==> config.mk <==
export PLATFORM = asap7
export DESIGN_NAME = score_scan_ctrl_flat
export DESIGN_NICKNAME = d
export VERILOG_FILES = /design/src/rtl/score_pkg.sv /design/src/rtl/score_scan_ctrl_if.sv /design/src/rtl/score_scan_ctrl_bcd_digit_add.sv /design/src/rtl/score_scan_ctrl.sv /design/src/flat_wrapper.sv
export SDC_FILE = /design/constraint.sdc
export NUM_CORES = 1
export LEC_CHECK = 0
export ABC_CLOCK_PERIOD_IN_PS = 1000
export BUFFER_PORTS_ARGS = -buffer_cell BUFx2_ASAP7_75t_R
export CAP_MARGIN = 20
export CORE_MARGIN = 2
export CORE_UTILIZATION = 41
export CORNER = BC
export CTS_BUF_LIST = BUFx2_ASAP7_75t_R
export CTS_CLUSTER_DIAMETER = 5
export DETAILED_ROUTE_END_ITERATION = 8
export MAX_ROUTING_LAYER = M5
export PLACE_DENSITY_LB_ADDON = 0.05
export SETUP_SLACK_MARGIN = 50.0
export SLEW_MARGIN = 5
export SYNTH_ARGS = -nofsm -noshare
export SYNTH_HDL_FRONTEND = slang
export SYNTH_SLANG_ARGS = --single-unit
==> constraint.sdc <==
# times in ps, capacitances in fF
create_clock -name clk -period 1000 [get_ports clk]
set_input_delay 250 -clock clk [delete_from_list [all_inputs] [get_ports clk]]
set_output_delay 250 -clock clk [all_outputs]
set_load 5 [all_outputs]
==> src/rtl/score_pkg.sv <==
// Shared types and constants for the scoreboard score/scan stage.
// Provides the BCD digit type, digit count, saturation value, the reset
// values of the blanking/point vectors, and the hit-points clamp helper.
package score_pkg;

  localparam int unsigned DIGITS  = 4;
  localparam int unsigned DIGIT_W = 4;
  localparam int unsigned SCORE_W = DIGITS * DIGIT_W;

  typedef logic [DIGIT_W-1:0] bcd_t;

  localparam bcd_t                 BCD_MAX   = 4'd9;
  localparam logic [SCORE_W-1:0]   SCORE_MAX = 16'h9999;
  localparam logic [DIGITS-1:0]    LES_RST   = 4'b1110;
  localparam logic [DIGITS-1:0]    POINT_RST = 4'b0000;

  // Points above 9 would produce invalid BCD in the ones digit; clamp them.
  function automatic bcd_t clamp_pts(input logic [3:0] pts);
    return (pts > BCD_MAX) ? BCD_MAX : bcd_t'(pts);
  endfunction

endpackage

==> src/rtl/score_scan_ctrl_if.sv <==
// Bus between the game/judge logic, the score/scan stage and the display mux.
// Signals: clr, hit, hit_pts (requests into the stage);
//          Hexs, Scan, Point, Les, sat (display data out of the stage).
// Modports: master = requester/display side, slave = score_scan_ctrl.
interface score_scan_ctrl_if;
  import score_pkg::*;

  logic                 clr;
  logic                 hit;
  logic [3:0]           hit_pts;
  logic [SCORE_W-1:0]   Hexs;
  logic [1:0]           Scan;
  logic [DIGITS-1:0]    Point;
  logic [DIGITS-1:0]    Les;
  logic                 sat;

  modport master (
    output clr, hit, hit_pts,
    input  Hexs, Scan, Point, Les, sat
  );

  modport slave (
    input  clr, hit, hit_pts,
    output Hexs, Scan, Point, Les, sat
  );

endinterface

==> src/rtl/score_scan_ctrl_bcd_digit_add.sv <==
// One stage of the BCD ripple adder.
// Ports: a (BCD digit), b (addend digit 0..9), cin -> sum (BCD digit), cout.
module bcd_digit_add
  import score_pkg::*;
(
  input  bcd_t       a,
  input  logic [3:0] b,
  input  logic       cin,
  output bcd_t       sum,
  output logic       cout
);

  logic [4:0] raw;

  // Binary sum, then decimal correction when the digit exceeds 9.
  always_comb begin
    raw  = 5'(a) + 5'(b) + 5'(cin);
    cout = (raw > 5'(BCD_MAX));
    sum  = cout ? bcd_t'(raw - 5'd10) : bcd_t'(raw);
  end

endmodule

==> src/rtl/score_scan_ctrl.sv <==
// Score accumulator and digit-scan generator feeding the 4-digit display mux.
// Ports: clk, rst (async, active-high), bus (score_scan_ctrl_if.slave):
//   clr/hit/hit_pts in; Hexs (packed BCD score), Scan (digit index),
//   Point (decimal points), Les (per-digit blanking), sat (score at 9999) out.
// Optional macro SCORE_SAT_BLINK_EN: blanks the whole display on alternate
//   blink phases while the score is saturated.
module score_scan_ctrl
  import score_pkg::*;
#(
  parameter int unsigned CNT_W     = 18,
  parameter int unsigned BLINK_BIT = 24
) (
  input  logic               clk,
  input  logic               rst,
  score_scan_ctrl_if.slave   bus
);

  if (BLINK_BIT < CNT_W) begin : g_bad_param
    $error("BLINK_BIT must be >= CNT_W");
  end

`ifdef SCORE_SAT_BLINK_EN
  localparam int unsigned DIV_W = BLINK_BIT + 1;
`else
  localparam int unsigned DIV_W = CNT_W;
`endif

  logic [DIV_W-1:0]   cnt_q, cnt_d;
  logic [SCORE_W-1:0] score_q, score_d, sum_w;
  logic               sat_q, sat_d;
  logic [DIGITS:0]    carry;
  logic [DIGITS-1:0]  les_c;
  bcd_t               pts;

  // Free-running scan divider; never disturbed by score activity.
  assign cnt_d = cnt_q + DIV_W'(1);

  always_ff @(posedge clk or posedge rst) begin
    if (rst) cnt_q <= '0;
    else     cnt_q <= cnt_d;
  end

  // Ripple chain: the clamped points enter the ones digit, carries do the rest.
  assign pts      = clamp_pts(bus.hit_pts);
  assign carry[0] = 1'b0;

  for (genvar i = 0; i < DIGITS; i++) begin : g_add
    bcd_digit_add u_add (
      .a    (score_q[DIGIT_W*i +: DIGIT_W]),
      .b    ((i == 0) ? pts : 4'd0),
      .cin  (carry[i]),
      .sum  (sum_w[DIGIT_W*i +: DIGIT_W]),
      .cout (carry[i+1])
    );
  end

  // Next score: clear wins over hit; saturated score ignores hits.
  always_comb begin
    score_d = score_q;
    sat_d   = sat_q;
    if (bus.clr) begin
      score_d = '0;
      sat_d   = 1'b0;
    end else if (bus.hit && !sat_q) begin
      if (carry[DIGITS]) begin
        score_d = SCORE_MAX;
        sat_d   = 1'b1;
      end else begin
        score_d = sum_w;
        sat_d   = (sum_w == SCORE_MAX);
      end
    end
  end

  always_ff @(posedge clk or posedge rst) begin
    if (rst) begin
      score_q <= '0;
      sat_q   <= 1'b0;
    end else begin
      score_q <= score_d;
      sat_q   <= sat_d;
    end
  end

  // Leading-zero blanking; the ones digit always shows.
  always_comb begin
    les_c    = '0;
    les_c[3] = (score_q[15:12] == 4'd0);
    les_c[2] = les_c[3] & (score_q[11:8] == 4'd0);
    les_c[1] = les_c[2] & (score_q[7:4] == 4'd0);
    les_c[0] = 1'b0;
  end

`ifdef SCORE_SAT_BLINK_EN
  logic blink_q;

  // Toggle on each rising edge of the divider-extension bit.
  always_ff @(posedge clk or posedge rst) begin
    if (rst)                                          blink_q <= 1'b0;
    else if (bus.clr)                                 blink_q <= 1'b0;
    else if (cnt_d[BLINK_BIT] && !cnt_q[BLINK_BIT])   blink_q <= ~blink_q;
  end

  assign bus.Les = (sat_q && blink_q) ? {DIGITS{1'b1}} : les_c;
`else
  assign bus.Les = les_c;
`endif

  assign bus.Hexs  = score_q;
  assign bus.sat   = sat_q;
  assign bus.Scan  = cnt_q[CNT_W-1 -: 2];
  assign bus.Point = POINT_RST;

endmodule

==> src/flat_wrapper.sv <==
// flat-port wrapper written by rule: the top's interface ports become plain ports
module score_scan_ctrl_flat import score_pkg::*;
#(
  parameter int unsigned CNT_W     = 18,
  parameter int unsigned BLINK_BIT = 24
)
  (clk, rst, bus_clr, bus_hit, bus_hit_pts, bus_Hexs, bus_Scan, bus_Point, bus_Les, bus_sat);
  score_scan_ctrl_if bus_i ();
  input  logic clk;
  input  logic rst;
  input wire logic [$bits(bus_i.clr)-1:0] bus_clr;
  input wire logic [$bits(bus_i.hit)-1:0] bus_hit;
  input wire logic [$bits(bus_i.hit_pts)-1:0] bus_hit_pts;
  output wire logic [$bits(bus_i.Hexs)-1:0] bus_Hexs;
  output wire logic [$bits(bus_i.Scan)-1:0] bus_Scan;
  output wire logic [$bits(bus_i.Point)-1:0] bus_Point;
  output wire logic [$bits(bus_i.Les)-1:0] bus_Les;
  output wire logic [$bits(bus_i.sat)-1:0] bus_sat;
  assign bus_i.clr = bus_clr;
  assign bus_i.hit = bus_hit;
  assign bus_i.hit_pts = bus_hit_pts;
  assign bus_Hexs = bus_i.Hexs;
  assign bus_Scan = bus_i.Scan;
  assign bus_Point = bus_i.Point;
  assign bus_Les = bus_i.Les;
  assign bus_sat = bus_i.sat;
  score_scan_ctrl #(.CNT_W(CNT_W), .BLINK_BIT(BLINK_BIT)) u_core (.clk(clk), .rst(rst), .bus(bus_i));
endmodule
# Word-level counts from Yosys, hierarchy flattened
# Index checks and enable logic that the tools add are counted.
[word_totals]
input_bits = 8
output_inout_bits = 27
latch_bits = 0
elab_cells = 37
reg_bits = 35
ram_bits = 0
mem_count = 0
rom_bits = 0
[op_classes]
shift = 0
n_mul = 0
n_addsub = 9
n_div = 0
n_mux = 11
eq_ne = 1
n_lt_le_gt_ge = 5
bitwise_logic = 2
n_reduce_logical = 6
[ops]
columns = ["cell", "count"]
rows = [
  ["$mux W16", 3],
  ["$gt A5 B4 Y1 const B", 4],
  ["$mux W4", 5],
  ["$add A18 B1 Y18 const B", 1],
  ["$eq A16 B16 Y1 const B", 1],
  ["$sub A4 B4 Y4 const B", 4],
  ["$add A4 B1 Y5", 3],
  ["$logic_not A4 Y1", 3],
  ["$add A4 B4 Y5", 1],
  ["$gt A4 B4 Y1 const B", 1],
  ["$mux W1", 3],
  ["$and A1 B1 Y1", 2],
  ["$reduce_bool A2 Y1", 1],
  ["$logic_and A1 B1 Y1", 1],
  ["$logic_not A1 Y1", 1],
]

# Depth between registers and ports, before layout
# Gate-level depths: netlist (run 1).
[depth]
word_depth = 15
depth_mapped = 16
depth_no_buf = 15

# By module
# Synthesis (run 1) repeated with hierarchy kept, for this count alone.
[unflattened]
hier_cells = 243
area_unflattened_um2 = 34.482
[modules_own_cells]
columns = ["module", "cells_per_inst", "instances", "area_each_um2", "seq_area_each_um2"]
rows = [
  ["score_scan_ctrl", 151, 1, 24.159, 13.268],
  ["bcd_digit_add", 23, 4, 2.581, 0.000],
]

# Worst setup path after synthesis (run 1)
# Ideal clock, no wire load.
[synth_timing]
kind = "input to register"
startpoint = "input bus_hit_pts[1]"
endpoint = "register u_core.score_q[11], in the netlist u_core.bus.Hexs[11]"
path_buffers = 1
slack_ps = 395.8
setup_ps = 15.5
required_time_ps = 984.5
arrival_time_ps = 588.8
cell_stages = 15
cell_sequence = "OA21x2 -> NOR2x1 -> NOR2x1 -> OA211x2 -> AO21x1 -> AO22x1 -> FAx1 -> NAND2x1 -> AND2x2 -> OA31x2 -> AOI21x1 -> OA21x2 -> BUFx2 -> OA211x2 -> OAI22x1"
[synth_via]
elab_chain_cells = 13
elab_cells_between_ends = 15
cone_classes = "add/sub (5); order compare (5); mux (5)"
[synth_rtl]
columns = ["element", "line", "text"]
rows = [
  ["from (decl)", "flat_wrapper.sv:13", "input wire logic [$bits(bus_i.hit_pts)-1:0] bus_hit_pts;"],
  ["$gt A4 B4 Y1", "score_pkg.sv:19", "return (pts > BCD_MAX) ? BCD_MAX : bcd_t'(pts);"],
  ["$mux W4 *", "score_pkg.sv:19", ""],
  ["$add A4 B4 Y5 *", "score_scan_ctrl_bcd_digit_add.sv:17", "raw = 5'(a) + 5'(b) + 5'(cin);"],
  ["$gt A5 B4 Y1 *", "score_scan_ctrl_bcd_digit_add.sv:18", "cout = (raw > 5'(BCD_MAX));"],
  ["$add A4 B1 Y5 *", "score_scan_ctrl_bcd_digit_add.sv:17", ""],
  ["$gt A5 B4 Y1 *", "score_scan_ctrl_bcd_digit_add.sv:18", ""],
  ["$add A4 B1 Y5 *", "score_scan_ctrl_bcd_digit_add.sv:17", ""],
  ["$gt A5 B4 Y1", "score_scan_ctrl_bcd_digit_add.sv:18", ""],
  ["$add A4 B1 Y5", "score_scan_ctrl_bcd_digit_add.sv:17", ""],
  ["$gt A5 B4 Y1", "score_scan_ctrl_bcd_digit_add.sv:18", ""],
  ["$mux W16 *", "score_scan_ctrl.sv:65", "if (carry[DIGITS]) begin"],
  ["$mux W16 *", "score_scan_ctrl.sv:64", "end else if (bus.hit && !sat_q) begin"],
  ["$mux W16 *", "score_scan_ctrl.sv:61", "if (bus.clr) begin"],
  ["to (signal assigned)", "score_scan_ctrl.sv:80", "score_q <= score_d;"],
  ["to (decl)", "score_scan_ctrl.sv:29", "logic [SCORE_W-1:0] score_q, score_d, sum_w;"],
]
# Mark *: on every way between the ends. The rest lies on a longest branch, timed or not. The select of a mux whose other input is x is not followed.
# A chain may end at the register's enable or synchronous reset.

# Worst setup path in the final report (run 1)
[layout_timing]
startpoint = "input bus_hit_pts[3]"
endpoint = "register u_core.score_q[10], in the netlist u_core.bus.Hexs[10]"
# Same word-level chain as after synthesis.

==> results of run 1 <==
==> placed cells by master (no fill, tap or decap), types with 2 or more instances in the layout <==
| cell | netlist | final |
|---|---|---|
| NAND2x1 | 11 | 11 |
| OAI21x1 | 14 | 14 |
| AO21x1 | 15 | 15 |
| INVx1 | 26 | 26 |
| TIEHIx1 | 1 | 35 |
| XNOR2x1 | 2 | 2 |
| OAI22x1 | 10 | 10 |
| AND2x2 | 16 | 16 |
| AO22x1 | 5 | 5 |
| TIELOx1 | 1 | 5 |
| OR2x2 | 2 | 2 |
| OR3x1 | 11 | 11 |
| OR3x2 | 2 | 2 |
| AND3x1 | 8 | 8 |
| OA211x2 | 5 | 5 |
| DFFASRHQNx1 | 35 | 35 |
| NOR2x1 | 6 | 6 |
| OR4x1 | 8 | 8 |
| AND4x1 | 3 | 3 |
| XOR2x2 | 10 | 10 |
| AOI21x1 | 3 | 3 |
| OA21x2 | 13 | 13 |
| AO31x2 | 2 | 2 |
| BUFx2 | 17 | 34 |
| FAx1 | 2 | 2 |
| XNOR2x2 | 4 | 4 |
| OA31x2 | 3 | 3 |
==> final timing paths <==
| kind | from | end | slack, ps |
|---|---|---|---|
| max | bus_hit_pts[3] | u_core.bus.Hexs[10] | 391 |
| min | u_core.cnt_q[0] | u_core.cnt_q[0] | 41 |
| max reg2reg | u_core.bus.Hexs[0] | u_core.bus.Hexs[10] | 607 |
| min reg2reg | u_core.cnt_q[0] | u_core.cnt_q[0] | 41 |
| max in group asynchronous | rst | u_core.bus.sat | 714 |
| min in group asynchronous | rst | u_core.bus.Hexs[9] | 214 |
==> kinds of logic after synthesis <==
family	share of synthesized area
AND/OR/NAND/NOR	0.183
flip-flops	0.387
adder cells (fa/ha/maj)	0.0157
other	0.00255
AO/OA/AOI/OAI	0.266
buffers and inverters	0.0694
XOR/XNOR	0.0757
==> state kept, by name, summed over array words and instances, names as in the netlist <==
name and flops:
u_core.cnt_q 18, u_core.bus.Hexs 16, u_core.bus.sat 1
==> area by class of cell <==
cell class,instances,area [um2]
clock buffer,5,0.365
timing repair buffer,31,2.49
fill,467,41.1
clock inverter,3,0.233
sequential,35,13.3
multi-input combinational,162,18.5
inverter,26,1.14
tie,40,1.75
tap,66,1.92
==> stage by stage <==
step            util  instance area [um2]  worst slack, ps
3_3_place_gp   0.479                 38.7              353
5_1_grt        0.491                 39.7              371
3_5_place_dp   0.479                 38.7              347
4_1_cts        0.486                 39.3              390
6_report       0.491                 39.7              391
2_1_floorplan      -                 35.9              396
==> routing by layer <==
| layer | wire, um | track usage |
|---|---|---|
| M6 | 0 | - |
| M3 | 300 | 0.0858 |
| M5 | 21 | 0.0147 |
| M7 | 0 | - |
| M2 | 285 | 0.111 |
| M4 | 59 | 0.0196 |
==> critical path, delay by kind of cell <==
kind | cells | cell delay [ps]
AOI/OAI and AO/OA | 8 | 181
adders and majority gates | 1 | 75
buffers and inverters | 2 | 34
and+or+nand+nor | 5 | 100
==> where the power goes <==
part / switching (mW) / leakage (nW) / internal [mW]
Combinational: 0.0245 / 15.7 / 0.0186
Clock: 0.0201 / 0.381 / 0.00858
Sequential: 0.00211 / 3.61 / 0.0329
Total: 0.0467 / 19.7 / 0.0601
==> run_results.csv, run 1 <==
group,metric,value,unit
status,status,"complete, no violations",
sta,final_hold_viol_count,0,
sta,rsz0062_at_grt,"false",
clocking,clockRootBuffer,"BUFx2",
job,max_cap_viol_count,0,
clocking,clock_latency,39,ps
detailed_routing,ant_nets,0,
clocking,cts_tree,"built",
yosys,synth.area.top_cells,"DFFASRHQNx1, OAI21x1, XOR2x2, OAI22x1, AND2x2",
worst_setup_path,end_kind,"flop",
sta,final.setup.tns,0,ps
detailed_routing,vias,2368,
die,io_pins,35,
clocking,cts_made_buffers,5,
yosys,synth_most_common_cell,"DFFASRHQNx1",
layout,nNetsFinal,311,
placement,gp_congestion,0.601,
worst_setup_path,crit_path_max_fanout,10,
detailed_routing,wire_per_inst,1.81,um
placement,port_buffers,29,
worst_setup_path,crit_slowest_cell,"FAx1",
pwr,total_power,0.107,mW
clocking,clk_path_buf_depth,2,
sta,holdWs,41.2,ps
worst_setup_path,cp-start-kind,"input port",
sta,post-route-min-period,609,ps
yosys,synth_cell_types,34,
sta,worst_slew_pin_slew,115,ps
sta,max_slew_margin,0.640,
layout,areaGrowthSynthToFinish,15.9,%
worst_setup_path,crit_arrival,645,ps
sta,skew,4.12,ps
detailed_routing,drt_iter0_drc,69,
die,dieArea,173,um2
layout,drive_gt1_frac,0.328,
yosys,yosysWarnings,1,
min_path,hold_class,"flop to flop",
clocking,cts-resized-gates,0,
worst_setup_path,critical_path_class,"input port to flop",
clocking,post-cts-setup-buffers,0,
sta,post-route-period-util,0.609,
die,die_x,13.1,um
placement,dp_cells,358,
grt,grt_pass1_wl,1.09,mm
detailed_routing,drt_pass1_iterations,2,
die,start_util,0.424,
worst_setup_path,reg2reg_depth,13,
yosys,synth_commonest_cells,"DFFASRHQNx1, INVx1, BUFx2",
yosys,synthDominantCellAreaShare,0.387,
clocking,cts_sinks,35,
die,dieHeight,13.1,um
grt,grt_use_total,0.0614,
yosys,synth_area,34.3,um2
die,row_count,33,
yosys,synth_seq_cells,35,
clocking,hold_buffers,0,
sta,max_freq,1.64,GHz
worst_setup_path,cp.required,1036,ps
detailed_routing,wirelength,665,um
worst_setup_path,path_common_cell,"AO21x1",
yosys,syn_avg_cell_area,0.142,um2
clocking,cts_max_level,2,
pwr,irDropWorstVdd,629,uV
sta,setup-violations-final,0,
yosys,synthCells,242,
sta,slew_viol_final,0,
yosys,ys_seq_area_frac,0.387,
layout,instances_no_fill,368,
worst_setup_path,slowest_delay,75,ps
yosys,async_reset_ff_frac,1.00,
detailed_routing,via_per_inst,6.43,
grt,grt_overflow,0,
worst_setup_path,cp_cell_sequence,"BUFx2, OA21x2, NOR2x1, NOR2x1, INVx1, NAND2x1, AO21x1, AO22x1, FAx1, NAND2x1, AND2x2, OA31x2, AO21x1, AO21x1, OA31x2, OAI21x1",
pwr,p_per_area,2690,nW/um2
detailed_routing,drc_errors,0,
min_path,whs_path_depth,0,
yosys,ys.flop_type,"DFFASRHQNx1",
grt,grt_pass1_vias,2234,
pwr,leakage,19.7,nW
placement,dp_hpwl,516,um
yosys,synth_top_cell_by_area,"DFFASRHQNx1",
die,core,80.8,um2
layout,diodes,0,
grt,grt_max_degree,36,
clocking,cts.clk_slew.worst_paths,26,ps
No activity file was read; power rests on OpenSTA's default activity.
==> run 2: changes to the inputs <==
--- a/config.mk
+++ b/config.mk
@@ -5,7 +5,7 @@
 export SDC_FILE = /design/constraint.sdc
 export NUM_CORES = 1
 export LEC_CHECK = 0
-export ABC_CLOCK_PERIOD_IN_PS = 1000
+export ABC_CLOCK_PERIOD_IN_PS = 540
 export BUFFER_PORTS_ARGS = -buffer_cell BUFx2_ASAP7_75t_R
 export CAP_MARGIN = 20
 export CORE_MARGIN = 2
==> constraint.sdc (replaced) <==
# times in ps, capacitances in fF
create_clock -name clk -period 540 [get_ports clk]
set_input_delay 135 -clock clk [delete_from_list [all_inputs] [get_ports clk]]
set_output_delay 135 -clock clk [all_outputs]
set_load 5 [all_outputs]
==> run 2 against run 1 <==
Clock-buffer cell count up 1. Sequential power grew 86%. Critical path depth is 1 lower. Hold slack got worse by 0.94 ps. Cell count down 0.27%. Via count shrank 1.1%. Sequential share of layout area increased by 0.098 points. Non-clock buffer count is the same. Wire length fell by 0.75%. Critical endpoint unchanged.
==> run_results.csv, run 2 (same netlist as run 1, synthesis figures left out) <==
group,metric,value,unit
grt,grt_pass1_wl,1.11,mm
detailed_routing,vias,2343,
pwr,p_per_area,4890,nW/um2
job,max_cap_viol_count,0,
sta,rsz0062_at_grt,"false",
detailed_routing,wire_per_inst,1.80,um
detailed_routing,ant_nets,0,
worst_setup_path,cp-start-kind,"input port",
clocking,cts-resized-gates,0,
layout,multiInputGateArea,18.5,um2
die,io_pins,35,
layout,nNetsFinal,311,
clocking,clockRootBuffer,"BUFx2",
clocking,cts_max_level,2,
worst_setup_path,crit_path_max_fanout,10,
worst_setup_path,end_kind,"flop",
clocking,cts_made_buffers,5,
die,dieArea,173,um2
sta,slew_viol_final,0,
sta,max_slew_margin,0.650,
layout,diodes,0,
die,start_util,0.424,
layout,regMostFlops,"u_core.cnt_q",
layout,largest_register_ffs,18,
sta,max_freq,2.15,GHz
pwr,leakage,19.6,nW
placement,gp_congestion,0.606,
sta,final_hold_viol_count,0,
grt,grt_overflow,0,
placement,port_buffers,29,
detailed_routing,drt_iter0_drc,56,
clocking,clock_latency,38,ps
die,core,80.8,um2
worst_setup_path,cp.required,574,ps
grt,grt_max_degree,36,
min_path,hold_class,"flop to flop",
sta,post-route-period-util,0.860,
die,dieHeight,13.1,um
pwr,irDropWorstVdd,869,uV
detailed_routing,drt_pass1_iterations,2,
worst_setup_path,critical_path_class,"input port to flop",
clocking,cts_tree,"built",
detailed_routing,drc_errors,0,
status,status,"complete, no violations",
worst_setup_path,crit_arrival,498,ps
grt,grt_pass1_vias,2215,
clocking,clk_path_buf_depth,2,
clocking,cts_sinks,35,
clocking,cts.clk_slew.worst_paths,23,ps
sta,final.setup.tns,0,ps
layout,seqCellArea,13.3,um2
grt,grt_use_total,0.0611,
detailed_routing,via_per_inst,6.38,
die,die_x,13.1,um
clocking,post-cts-setup-buffers,0,
detailed_routing,wirelength,660,um
layout,final_cell_mix,"BUFx2, DFFASRHQNx1, TIEHIx1",
sta,worst_slew_pin_slew,112,ps
placement,dp_hpwl,526,um
die,row_count,33,
sta,skew,4.01,ps
sta,setup-violations-final,0,
layout,areaGrowthSynthToFinish,15.5,%
clocking,hold_buffers,0,
layout,drive_gt1_frac,0.326,
layout,num-fill-cells,469,
sta,holdWs,40.3,ps
sta,post-route-min-period,464,ps
-- run 2: cell types whose count changed in the layout (fill, tap and decap cells not counted) --
cell | before | now
BUFx12f | 0 | 1
BUFx12 | 1 | 0
INVx5 | 1 | 0
BUFx3 | 0 | 1
BUFx6f | 1 | 0
BUFx2 | 34 | 35
INVx2 | 1 | 0
-- run 2: final cells by class --
class	count	share of cell area
inverters	26	0.0287
tie cells	40	0.0442
clock inverters	1	0.00184
flip-flops and latches	35	0.335
repair buffers	31	0.0622
clock buffers	6	0.0110
multi-input cells	162	0.468
well taps	66	0.0486
-- run 2: final timing paths --
kind / start / end / slack (ps) / depth (start not counted)
min: u_core.cnt_q[0] / u_core.cnt_q[0] / 40 / 0
max reg2reg: u_core.bus.Hexs[0] / u_core.bus.Hexs[10] / 182 / 12
min reg2reg: u_core.cnt_q[0] / u_core.cnt_q[0] / 40 / 0
min in group asynchronous: rst / u_core.cnt_q[16] / 116 / 2
max: bus_hit_pts[2] / u_core.bus.Hexs[10] / 76 / 15
max in group asynchronous: rst / u_core.bus.sat / 366 / 3
-- run 2: power by group --
| part | switching, mW | internal (mW) | total (mW) |
|---|---|---|---|
| combinational | 0.0458 | 0.0352 | 0.0810 |
| clock | 0.0315 | 0.0159 | 0.0473 |
| sequential | 0.00410 | 0.0610 | 0.0651 |
-- run 2: worst max-delay path: stages --
cell and delay (ps):
BUFx2 17, OA21x2 20, NOR2x1 15, NOR2x1 14, OA211x2 24, AO21x1 15
AO22x1 21, FAx1 57, NAND2x1 26, AND2x2 19, OA31x2 26, AO21x1 22
AO21x1 38, OA31x2 34, OAI21x1 7
-- run 2: routing by layer --
layer / wire, um / vias up / GRT usage
M1: - / 906 / -
M2: 296 / 1312 / 0.116
M3: 285 / 103 / 0.0811
M4: 57 / 22 / 0.0198
M5: 19 / 0 / 0.0140
M6: 0 / 0 / -
M7: 0 / - / -
-- run 2: per-stage QoR --
stage          std cells  total power [mW]  worst slack [ps]  instance area (um2)   util
4_1_cts              366             0.195              76.9                 39.3  0.486
2_1_floorplan        280             0.135              50.8                 35.9      -
3_3_place_gp         359             0.148              39.5                 38.8  0.480
3_5_place_dp         359             0.148              36.3                 38.8  0.480
5_1_grt              367             0.202              63.9                 39.6  0.490
6_report             367             0.193              75.7                 39.6  0.490
